[src/rtl/prbs_pkg.sv]
// Shared PRBS31 definitions: polynomial taps, checker state encoding and default parameters.
package prbs_pkg;

  localparam int unsigned PRBS31_LEN   = 31;
  localparam int unsigned PRBS31_TAP_A = 27;
  localparam int unsigned PRBS31_TAP_B = 30;

  localparam int unsigned DEF_LOCK_MATCHES = 64;
  localparam int unsigned DEF_LOSS_ERRORS  = 8;
  localparam int unsigned DEF_LOSS_WINDOW  = 256;
  localparam int unsigned DEF_ERR_W        = 16;

  // 2'd3 is unused and recovers to ST_SEED
  typedef enum logic [1:0] {
    ST_SEED   = 2'd0,
    ST_HUNT   = 2'd1,
    ST_LOCKED = 2'd2
  } prbs_state_e;

  // Next bit of the x^31 + x^28 + 1 sequence given the last 31 bits (newest in bit 0)
  function automatic logic prbs31_fb(input logic [PRBS31_LEN-1:0] s);
    return s[PRBS31_TAP_A] ^ s[PRBS31_TAP_B];
  endfunction

endpackage

[src/rtl/prbs31_predictor.sv]
// 31-bit history register of the PRBS31 checker: predicts the next bit and
// shifts in either the received bit (acquisition) or its own prediction (free-run).
module prbs31_predictor
  import prbs_pkg::*;
(
  input  logic clk,
  input  logic rst_n,
  input  logic shift_en_i,
  input  logic load_exp_i,
  input  logic rx_bit_i,
  output logic exp_o,
  output logic all_zero_o
);

  logic [PRBS31_LEN-1:0] s_q;
  logic [PRBS31_LEN-1:0] s_d;
  logic                  exp_c;

  always_comb begin
    exp_c = prbs31_fb(s_q);
    s_d   = s_q;
    if (shift_en_i) begin
      s_d = {s_q[PRBS31_LEN-2:0], (load_exp_i ? exp_c : rx_bit_i)};
    end
  end

  // rst_n is active-high despite its name
  always_ff @(posedge clk or posedge rst_n) begin
    if (rst_n) begin
      s_q <= '0;
    end else begin
      s_q <= s_d;
    end
  end

  assign exp_o      = exp_c;
  assign all_zero_o = (s_q == '0);

endmodule

[config.mk]
export PLATFORM = ihp-sg13g2
export DESIGN_NAME = prbs31_predictor
export DESIGN_NICKNAME = d
export VERILOG_FILES = /design/src/rtl/prbs_pkg.sv /design/src/rtl/prbs31_predictor.sv
export SDC_FILE = /design/constraint.sdc
export NUM_CORES = 1
export LEC_CHECK = 0
export ABC_AREA = 1
export BUFFER_PORTS_ARGS = -buffer_cell sg13g2_buf_2
export CAP_MARGIN = 20
export CORE_MARGIN = 25
export CORE_UTILIZATION = 29
export DETAILED_ROUTE_END_ITERATION = 10
export GPL_TIMING_DRIVEN = 0
export PLACE_DENSITY_LB_ADDON = 0.08
export SLEW_MARGIN = 5
export SYNTH_ARGS = -nofsm -noshare
export SYNTH_HDL_FRONTEND = slang
export SYNTH_SLANG_ARGS = --single-unit
[constraint.sdc]
create_clock -name clk -period 1 [get_ports clk]
set_input_delay 0.15 -clock clk [delete_from_list [all_inputs] [get_ports clk]]
set_output_delay 0.15 -clock clk [all_outputs]
set_load 0.02 [all_outputs]
# ---- Yosys cells after proc, flatten, opt, wreduce, memory -nomap -nowiden
# Cells that the tools add are included.
dict set report totals {
  ff_bits 31
  latchBits 0
  ramBits 0
  rom_bits 0
  in_bits 5
  out_inout_bits 2
  n_memories 0
}
dict set report classes {
  addsub 0
  multipliers 0
  div_mod_pow 0
  n_lt_le_gt_ge 0
  n_eq_ne 0
  n_shift 0
  muxes 1
  n_bitwise 1
  reduce_logical 1
}
# cell count
set ops {}
lappend ops {{zero test 31 bit} 1}
lappend ops {{two-way mux 1 bit} 1}
lappend ops {{bitwise XOR 1 bit} 1}

# ---- Longest topological paths before layout
# Gate-level depths: netlist of run 1.
dict set report depth {
  depth_word 2
  depth_mapped 5
  depth_no_buf 5
}

# ---- Worst setup path after synthesis of run 1
# OpenSTA, ideal clock, no wires.
dict set report synth_path {
  kind {register -> output}
  start {register s_q[22]}
  end {output port all_zero_o}
  arrival_ns 0.543
  required_time_ns 0.850
  path_slack_ns 0.307
  path_stages_with_launch 6
  n_path_buf 0
  path_cell_list {dfrbpq_1 -> nor2_1 -> nand2_1 -> nor2_1 -> nand2_1 -> nor2_1}
}
dict set report synth_between {
  elab_chain_cells 1
}
# element line_no
set synth_lines {}
lappend synth_lines {{from (decl)} prbs31_predictor.sv:15} ;# logic [PRBS31_LEN-1:0] s_q;
lappend synth_lines {{from (signal assigned)} prbs31_predictor.sv:30} ;# s_q <= '0;
lappend synth_lines {{from (signal assigned)} prbs31_predictor.sv:32} ;# s_q <= s_d;
lappend synth_lines {{zero test 31 bit} prbs31_predictor.sv:37} ;# assign all_zero_o = (s_q == '0);
lappend synth_lines {{to (decl)} prbs31_predictor.sv:12} ;# output logic all_zero_o
# No other way between the ends.

# ---- Worst setup path after layout of run 1
dict set report layout_path {
  start {register s_q[24]}
  end {output port all_zero_o}
}
# Same word-level chain as after synthesis.

==> impl_summary.md, run 1 <==
Logic synthesis
The synthesized netlist devotes 0.571% of its cell area to XOR and XNOR gates. The portion of synthesized area spent on multiplexers is 18.9%. Summing the areas of all compound-gate instances in the mapped netlist gives 1.79% of the synthesized area. The average instance in the mapped netlist occupies 23.3 µm². The predominant post-synthesis flop cell is dfrbpq_1. In this run the cell area of the synthesized design comes to 2540 µm². The register area share after synthesis is 59.8%. Sorting the synthesized cells by area gives the leading types as dfrbpq_1, mux2_1, buf_16. Counting distinct cell types in the post-synthesis netlist gives 11. After synthesis, the largest family of logic cells by area is multiplexers. dfrbpq_1 takes more of the synthesized area than any other cell. The gate count after technology mapping is 109. Summing the areas of all and, or, nand and nor instances in the mapped netlist gives 11.0% of the synthesized area. For this run, the number of Yosys warnings is 1. Counting flops and latches in the post-synthesis netlist gives 31.

The most frequent cell after synthesis is dfrbpq_1. Counting instances in the post-synthesis netlist gives the leading cell types as dfrbpq_1, mux2_1, nor2_1, nand2_1. The net count after synthesis is 114. The share of Yosys cell area claimed by the top area cell type is 59.8%.

Pwr
Sequential cells account for 65.0% of the total power. The internal power is 3.37 mW. The switching portion of total power is 20.2%. The reported net switching power is 0.854 mW.

In this run, the clock network consumes 14.7% of the power. The static leakage power is 357 nW. The power per cell area is 1380 nW/µm². The total power consumption of the routed design is 4.22 mW.

Per report_power, the combinational group accounts for 20.3% of the total. VDD sags by at most 6.18 mV.

STA
The final setup TNS is 0 ps. The number of failing hold endpoints at the final stage was 0. The final count of pins violating max slew is 0. The headroom to the max-slew limit is 88.3%. Setup violations remaining at the end of the flow were counted as 0. Subtracting the final worst setup slack from the clock period gives 990 ps.

The clock skew is 2.49 ps. The max-fanout violation count was 0. The fraction of the cycle the final worst path needs is 99.0%.

For the pin with the worst max-slew slack, the measured transition is 294 ps. The highest clock rate is 1.01 GHz. On the final layout, the worst hold slack is 153 ps. Setup repair after global routing could not meet its margin everywhere.

Clocking
The clock input transition at the sequential cells of the worst setup and hold paths is 40 ps. The clock latency at the later pin of the worst-skew pair is 220 ps. The number of levels the H-tree was split into is 3.

The clock drives 31 sinks. The longest clock path from root to sink contains 2 buffers. The cell sitting at the root of the clock tree is a buf_4.

The clock buffer count from CTS is 9. The hold buffer count at cts is 0. TritonCTS built the clock tree.

Detailed routing
In the routed design, unresolved DRC markers number 0. The mean number of vias per cell is 5.59. The count of vias placed by the detailed router is 811. Dividing the detail-routed wire length by the instance count gives 24.4 µm. The sum of routed wire segments on Metal2 is 2020 µm.

In this run the remaining antenna-violating nets after routing total 0. The wire length on Metal4 is 18 µm. Before antenna repair, the detailed router went through 4 iterations. The violation count after the first detailed-route iteration is 61.

The total wirelength of the detailed-routed design is 3530 µm. The wire length on Metal3 is 1500 µm.

Global routing
In the global route stage, overall resource usage came out at 2.82%. The largest net degree at the start of global routing is 9. The Metal4 usage is 0%.

The wire length of the first global-routing pass is 5870 µm. Global routing consumed, on the Metal2 layer, 7.19% of the routing resources. The via count of the first global-routing pass came to 928.

The initial antenna violation count is 0. The Metal3 track utilization from global routing is 4.42%. Global routing finished with a remaining overflow of 0. The global routing stage identified its most utilized layer as Metal2.

Finish
In the final layout, the share of cells above drive strength 1 is 50.3%. The number of antenna diodes is 0. The register with the most flip-flops in the layout has 31 of them. Compared with the post-synthesis result, the final layout area differs by 20.1%. The number of nets in the layout is 151. Counting flops per register, the top entry is s_q. Fill cells in the final layout number 537.

The largest registers in the layout are s_q (31).

Setup path
In this design, the stage delay of the slowest critical-path cell is 190 ps. The critical-path cell with the highest stage delay is dfrbpq_2. The worst setup path is of the reg2out kind. The family of cells with the greatest summed delay on the critical path is simple AND/OR/NAND/NOR gates. The critical path arrival is 840 ps. The worst setup path is captured at an output pin.

Of all nets on the critical path, the largest fanout is 3. The required time of the critical path is 850 ps. The number of buffers and inverters on the critical path is 1. The most used cell along the critical path is nor2_2. The signal on the critical path passes through nor2_2, nand2_2, nor2_2, nand2_2, nor2_2, buf_8. The launching element type of the critical path is a flip-flop.

Outcome
The flow ran to the end, and the final reports show no timing, DRC or antenna violations.

Floorplanning
The die area is 20600 µm². The y dimension of the die is 144 µm. Measured along the x axis, the die boundary spans 144 µm. The number of top-level pins is 7. The row count is 24. The initial utilization of the core area, before any placement, comes to 30.1%. The core box area is 8450 µm². The number of well taps is 0.

Placed design
The congestion estimate from routability-driven global placement came to 0.422. Detailed placement finished with a half-perimeter wire length of 2420 µm. Input and output buffers added on the ports amount to 5.

Job
The max-cap violation count is 0.

Min path
The worst hold path belongs to the class in2reg.
[metrics by stage]
step / utilization [%] / instance area [µm²] / setup WS (ps) / instances
after floorplan: - / 2540 / 106 / 109
after global placement: 30.6 / 2590 / -209 / 114
after detailed placement: 31.4 / 2650 / -176 / 123
after CTS: 35.3 / 2980 / -1.68 / 143
after global routing: 36.1 / 3050 / -75.7 / 145
final: 36.1 / 3050 / 10.4 / 145
[layout by cell type (no fill, tap or decap), drive strengths merged]
cell type / count
nand2b: 2
inv: 5
o21ai: 3
dfrbpq: 31
buf: 39
nor2: 22
xnor2: 1
a21oi: 2
mux2: 26
nand2: 14
[what timing repair did]
| action | 4_1_cts | 5_1_grt |
|---|---|---|
| pin swaps | 15 | 6 |
| setup buffers | 10 | 2 |
| gates resized for setup | 42 | 12 |
| setup endpoints to repair | 1 | 2 |
[path summary, 6_finish.rpt]
check                                       to  slack, ps                start  cells past startpoint
max                                 all_zero_o         10  s_q[24]$_DFFE_PP0P_                      6
min                         s_q[0]$_DFFE_PP0P_        150           load_exp_i                      4
max reg2reg                 s_q[0]$_DFFE_PP0P_        270  s_q[27]$_DFFE_PP0P_                      6
min reg2reg                s_q[30]$_DFFE_PP0P_        300  s_q[29]$_DFFE_PP0P_                      2
max in group asynchronous   s_q[2]$_DFFE_PP0P_        180                rst_n                      5
min in group asynchronous   s_q[6]$_DFFE_PP0P_        240                rst_n                      3
[cells by family after synthesis]
kind of cell	count (synthesis)
xor+xnor	1
compound gates	5
buf+inv	8
flops	31
simple gates	38
mux	26
[final cells by class]
cell class	count	area, µm²	area share [%]
multi-input cells	70	902	29.5
repair buffers	26	245	8.03
plain buffers	4	181	5.95
inverters	4	23.6	0.773
flip-flops and latches	31	1560	51.2
clock inverters	1	5.44	0.178
clock buffers	9	131	4.28
[power by group through the flow]
stage          Sequential, mW  Clock (mW)  Combinational, mW
2_1_floorplan            2.59           0              0.505
3_3_place_gp             2.68           0              0.590
3_5_place_dp             2.68           0              0.596
4_1_cts                  2.73       0.650              0.757
5_1_grt                  2.80       0.706              0.948
6_report                 2.75       0.622              0.857
[tightest hold or removal path, stage by stage]
cell	delay, ps
buf_2	60
nand2_1	50
nand2b_1	40
nand2_1	40
[layer usage]
metal   part of all wire [%]  vias to the layer above
Metal3                    42                        6
Metal4                  0.51                        0
Metal1                     -                      459
Metal5                     0                        -
Metal2                    57                      346
Note: power is estimated with default switching activity, not from simulation.
==> run 2, diff against run 1 <==
Settings changed: CORE_MARGIN 25 to 20.
Clock period 1 ns to 1.15 ns, I/O delays scaled along.
==> impl_summary.md, run 2 (same netlist as run 1, synthesis figures left out) <==
STA
The max-fanout violation count came to 0. Clock skew on the completed layout was measured at 4.61 ps. The final period demand of the worst path is 1060 ps.

Adding up every negative setup slack in the final design gives 0 ps. Setup violations remaining at the end of the flow were counted as 0. The final count of pins violating max slew is 0. The fraction of the cycle the final worst path needs is 92.1%. The number of failing hold endpoints at the final stage is 0. The highest clock rate is 0.944 GHz.

At the pin with the least slew margin, the transition time is 298 ps. Measured against its own limit, the worst slew margin works out to 88.1%.

Floorplanning
The number of well taps is 0. For this design the top-level I/O count stands at 7. The y dimension of the die is 134 µm. In this run the horizontal extent of the chip is 134 µm. Once the floorplan was initialized, standard cells occupied 30.1% of the core.

After floorplanning, the core was sized to cover 8450 µm². The row count is 24. The floorplan step defined a die boundary enclosing 17800 µm².

Setup path
The worst flop-to-flop path startpoint is s_q[30]$_DFFE_PP0P_. The critical path arrival is 890 ps. The critical path starts at s_q[7]$_DFFE_PP0P_. The most critical setup path has its endpoint at all_zero_o. The flop-to-flop setup slack is 550 ps.

The category of the critical setup timing path is reg2out. For the worst setup path, the data required time is 980 ps. The worst register-to-register path ends at s_q[0]$_DFFE_PP0P_. For the worst flop-to-flop path, the logic depth is 4.

Of all nets on the critical path, the largest fanout is 3. The worst setup path is captured at an output pin. The launching element type of the critical path is a flip-flop.

Clocking
Clock-pin slew was measured on the worst setup and hold paths at 40 ps. The later pin in the worst-skew pair is clocked with a latency of 230 ps. The clock drives 31 sinks. In this run the number of H-tree levels came out at 3.

In this run the deepest clock path goes through 2 buffers. The number of hold buffers added after CTS was 0. The clock buffer count from CTS is 9. TritonCTS built the clock tree. Clock tree synthesis selected as its root buffer the cell buf_4.

Min path
The worst hold path belongs to the class in2reg.

Pwr
The worst-case IR drop observed on VDD is 6.30 mV. The power per cell area is 1200 nW/µm². The total power consumption of the routed design is 3.39 mW. The static leakage power is 369 nW.

Global routing
The largest net degree at the start of global routing is 9. The initial antenna violation count is 0. For this run, the total global-route usage over all layers was measured as 3.29%.

The leftover overflow at the end of global routing is 0. The first global-routing pass estimated 5750 µm of wire. The via count of the first global-routing pass was 907.

Detailed routing
The first TritonRoute pass finished after 2 iterations. The total wirelength of the detailed-routed design is 3460 µm. The violation count after the first detailed-route iteration is 32. The count of nets left with antenna violations once routing finished came out at 0.

Using the TritonRoute via totals, the vias-per-cell ratio works out to 5.98. The per-cell routed wire length is 26.0 µm. Detailed routing inserted a total of 795 vias.

In the routed design, unresolved DRC markers number 0.

Finish
The layout has 546 filler cells. The register with the most flip-flops in the layout has 31 of them. The library cells used most frequently in the layout, excluding fill and tap cells, are dfrbpq_1, mux2_1, nor2_1, nand2_1. The most common library cell in the layout ignoring fill and taps is dfrbpq_1. From synthesis to final layout, the design area changed by 10.9%. At the end of the flow, the number of nets in the layout was 139. Cells with a size suffix above 1 make up 21.1% of the layout.

s_q holds more flip-flops than any other register. In the final layout, the registers with the most flip-flops are s_q (31). The number of antenna diodes is 0.

Placed design
The last weighted congestion value of the routability-driven placer is 0.453. Once detailed placement completed, the half-perimeter wirelength came to 2500 µm. The count of input and output buffers is 5.

Outcome
The run finished with clean final reports.

Job
The max-cap violation count is 0.
==> run 2: cell count changes in the layout (fill, tap and decap cells not counted), moves of 2 or more <==
cell      previous run  this run
buf_1               19         9
buf_8                3         1
dfrbpq_1             6        28
dfrbpq_2            25         3
nand2_1              7        13
nand2_2              7         1
nor2_1               6        20
nor2_2              16         2
==> run 2: worst min-delay path by stage <==
stage / from / cells after the start / endpoint
2_1_floorplan: s_q[9]$_DFFE_PP0P_ / 2 / s_q[10]$_DFFE_PP0P_
3_3_place_gp: s_q[10]$_DFFE_PP0P_ / 2 / s_q[11]$_DFFE_PP0P_
3_5_place_dp: s_q[10]$_DFFE_PP0P_ / 2 / s_q[10]$_DFFE_PP0P_
4_1_cts: load_exp_i / 4 / s_q[0]$_DFFE_PP0P_
5_1_grt: load_exp_i / 4 / s_q[0]$_DFFE_PP0P_
6_report: load_exp_i / 4 / s_q[0]$_DFFE_PP0P_
==> run 2: final cells by class <==
type	instances	area [µm²]	share of cell area [%]
timing repair buffer	14	125	4.44
clock inverter	1	5.44	0.193
multi-input combinational	70	829	29.4
inverter	4	21.8	0.773
sequential	31	1520	54.1
clock buffer	9	131	4.64
buffer	4	181	6.44
==> run 2: through the flow <==
stage	setup WS (ps)	std cells	hold slack, ps	utilization, %	instance area (µm²)
floorplan	233	109	277	-	2540
global placement	-73.9	114	299	30.6	2590
detailed placement	-49.0	123	302	31.4	2650
CTS	27.0	133	153	33.0	2790
global route	-16.7	133	155	33.4	2820
finish	90.6	133	165	33.4	2820
==> run 2: repair_timing <==
item	CTS	global route
setup endpoints to repair	0	1
endpoints found under the hold margin	0	0
gates resized for setup	0	7
setup buffers	0	0
==> run 2: layer usage <==
metal   global-route usage, %  vias to the layer above  routed length [µm]
Metal1                      -                      434                   -
Metal2                   8.40                      359                1900
Metal3                   5.17                        2                1560
Metal4                      0                        0                   4
Metal5                      0                        -                   0
==> run 2: where the power goes <==
group | switching [mW] | internal (mW)
clock network | 0.263 | 0.288
logic | 0.191 | 0.333
registers | 0.215 | 2.10
total | 0.669 | 2.72
==> run 2: critical path: stages, from the launching register on <==
cell      delay [ps]
dfrbpq_1         200
nor2_1            70
nand2_1           60
nor2_1            80
nand2_2           70
nor2_2            90
buf_8             90
==> run 3, diff against run 2 <==
Clock period 1.15 ns to 1.1 ns, I/O delays scaled along.
==> impl_summary.md, run 3 (same netlist as run 1, synthesis figures left out) <==
Outcome
The run finished with clean final reports.

Setup path
The setup path with the least slack is of type reg2out. Walking the worst path, the cells encountered are nor2_1, nand2_1, nor2_2, nand2_2, nor2_2, buf_8. The critical path arrival is 850 ps. The critical-path cell with the highest stage delay is dfrbpq_2.

STA classifies the critical path startpoint as a flip-flop. STA puts the critical path data required time at 940 ps. On the worst path, the slowest cell contributes a delay of 190 ps. The most used cell along the critical path is nor2_2. The top fanout value on the critical path is 3. The endpoint type of the worst setup path is an output pin.

Finish
The ratio of cells with drive above 1 in the final layout is 42.2%. The number of nets in the layout is 141. The area growth from synthesis to layout is 14.5%. The number of antenna diodes is 0. The top cell types in the final layout, fill and taps aside, are mux2_1, dfrbpq_2, nor2_2, dfrbpq_1.

The largest registers in the layout are s_q (31). Cells fill 34.4% of the core in the end. The register with the most flip-flops in the layout has 31 of them.

The library cell used most frequently in the layout, excluding fill and tap cells, is mux2_1. The register with the most flip-flops in the final layout is s_q.

Global routing
The largest net degree at the start of global routing is 9. The first global-routing pass estimated 5780 µm of wire. Summed over all layers, the global routing overflow is 0. The global router's overall resource usage is 3.30%. The initial antenna violation count was 0. The via count of the first global-routing pass is 906.

Floorplanning
The y dimension of the die is 134 µm. The chip width is 134 µm. The number of top-level pins is 7. The core box area is 8450 µm². Once the floorplan was initialized, standard cells occupied 30.1% of the core.

Tap insertion was completed with 0 tapcells. In this run the core area contains 24 standard-cell rows. The die area is 17800 µm².

STA
The fraction of the cycle the final worst path needs is 92.6%. The headroom to the max-slew limit is 88.1%. Final hold analysis gives a worst-case slack of 157 ps. At the pin with the least slew margin, the transition time is 298 ps. The final count of pins violating max slew is 0.

Setup violations remaining at the end of the flow were counted as 0. The number of failing hold endpoints at the final stage is 0. Timing would allow up to 0.982 GHz. The clock skew is 4.48 ps. The max-fanout violation count was 0. Subtracting the final worst setup slack from the clock period gives 1020 ps.

Detailed routing
Wire segments on Metal4 add up to 4 µm in the final route. The routed layout has 801 vias. After the first detailed-routing iteration, the DRC count stood at 28. The per-cell routed wire length is 25.8 µm. The first-pass iteration count of the detailed router is 2.

The post-detailed-route count of antenna-violating nets is 0. Wire segments on Metal3 add up to 1550 µm in the final route. The total wirelength of the detailed-routed design is 3480 µm. For this run, design rule violations remaining after detail routing come to 0. The sum of routed wire segments on Metal2 is 1930 µm. Dividing the detail-routed via count by the number of cells gives 5.93.

Clocking
The number of clock sinks seen by CTS is 31. TritonCTS built the clock tree. For the worst-skew pair, the clock arrives at the later sink with an insertion delay of 230 ps. In this run the deepest clock path goes through 2 buffers. The root buffer cell is buf_4. The clock buffer count from CTS is 9. Clock-pin slew was measured on the worst setup and hold paths at 40 ps. The number of levels the H-tree was split into is 3. The hold buffer count at cts is 0.

Placed design
The post-DP HPWL is 2500 µm. Routability-driven placement finished with a final weighted congestion of 0.453. During placement, the flow inserted port buffers numbering 5.

Job
The max-cap violation count is 0.

Pwr
Overall power consumption after layout is estimated at 3.66 mW. The analysis attributes to cell leakage a power of 366 nW. Dividing total power by cell area gives a power density of 1260 nW/µm². The worst vdd rail ir drop is 6.46 mV.

Min path
The classification of the worst-slack hold path is in2reg.
-- run 3: cell types whose count changed in the layout (fill, tap and decap cells not counted), sizes merged --
cell / before / now
buf: 27 / 29
-- run 3: timing repair --
item / in CTS / in global routing
endpoints found under the setup margin: 1 / 1
setup buffers: 0 / 2
pin swaps: 1 / 13
gates resized for setup: 2 / 34
gates cloned: 0 / 0
-- run 3: layer usage --
layer / GRT usage [%] / part of all wire (%)
Metal3: 5.15 / 44
Metal4: 0 / 0.11
Metal2: 8.48 / 55
Metal5: 0 / 0
-- run 3: power breakdown --
group,internal [mW],switching [mW]
Combinational,0.377,0.216
Clock,0.301,0.275
Sequential,2.25,0.248
-- run 3: critical path: cells and delay by family, from the launching register on --
| family | cells | cell delay (ps) |
|---|---|---|
| flops | 1 | 190 |
| buf+inv | 1 | 90 |
| simple gates | 5 | 340 |
-- run 3: area by class of cell --
type | count | area (µm²)
multi-input combinational | 70 | 876
sequential | 31 | 1550
clock buffer | 9 | 131
timing repair buffer | 16 | 140
fill | 537 | 5540
inverter | 4 | 21.8
buffer | 4 | 181
clock inverter | 1 | 5.44
-- run 3: final timing paths --
check | cells past startpoint | slack (ps) | endpoint | from
max in group asynchronous | 5 | 280 | s_q[24]$_DFFE_PP0P_ | rst_n
min in group asynchronous | 3 | 240 | s_q[6]$_DFFE_PP0P_ | rst_n
hold / removal | 4 | 160 | s_q[0]$_DFFE_PP0P_ | load_exp_i
setup reg to reg | 5 | 420 | s_q[0]$_DFFE_PP0P_ | s_q[27]$_DFFE_PP0P_
hold reg to reg | 2 | 320 | s_q[10]$_DFFE_PP0P_ | s_q[9]$_DFFE_PP0P_
setup / recovery | 6 | 80 | all_zero_o | s_q[28]$_DFFE_PP0P_
-- run 3: metrics by stage --
step           setup slack (ps)  TNS [ps]  instance area, µm²  instances
3_3_place_gp               -116     -3440                2590        114
4_1_cts                    10.4         0                2790        133
3_5_place_dp              -91.5      -682                2650        123
5_1_grt                   -5.17     -5.17                2910        135
2_1_floorplan               191         0                2540        109
6_report                   81.8         0                2910        135
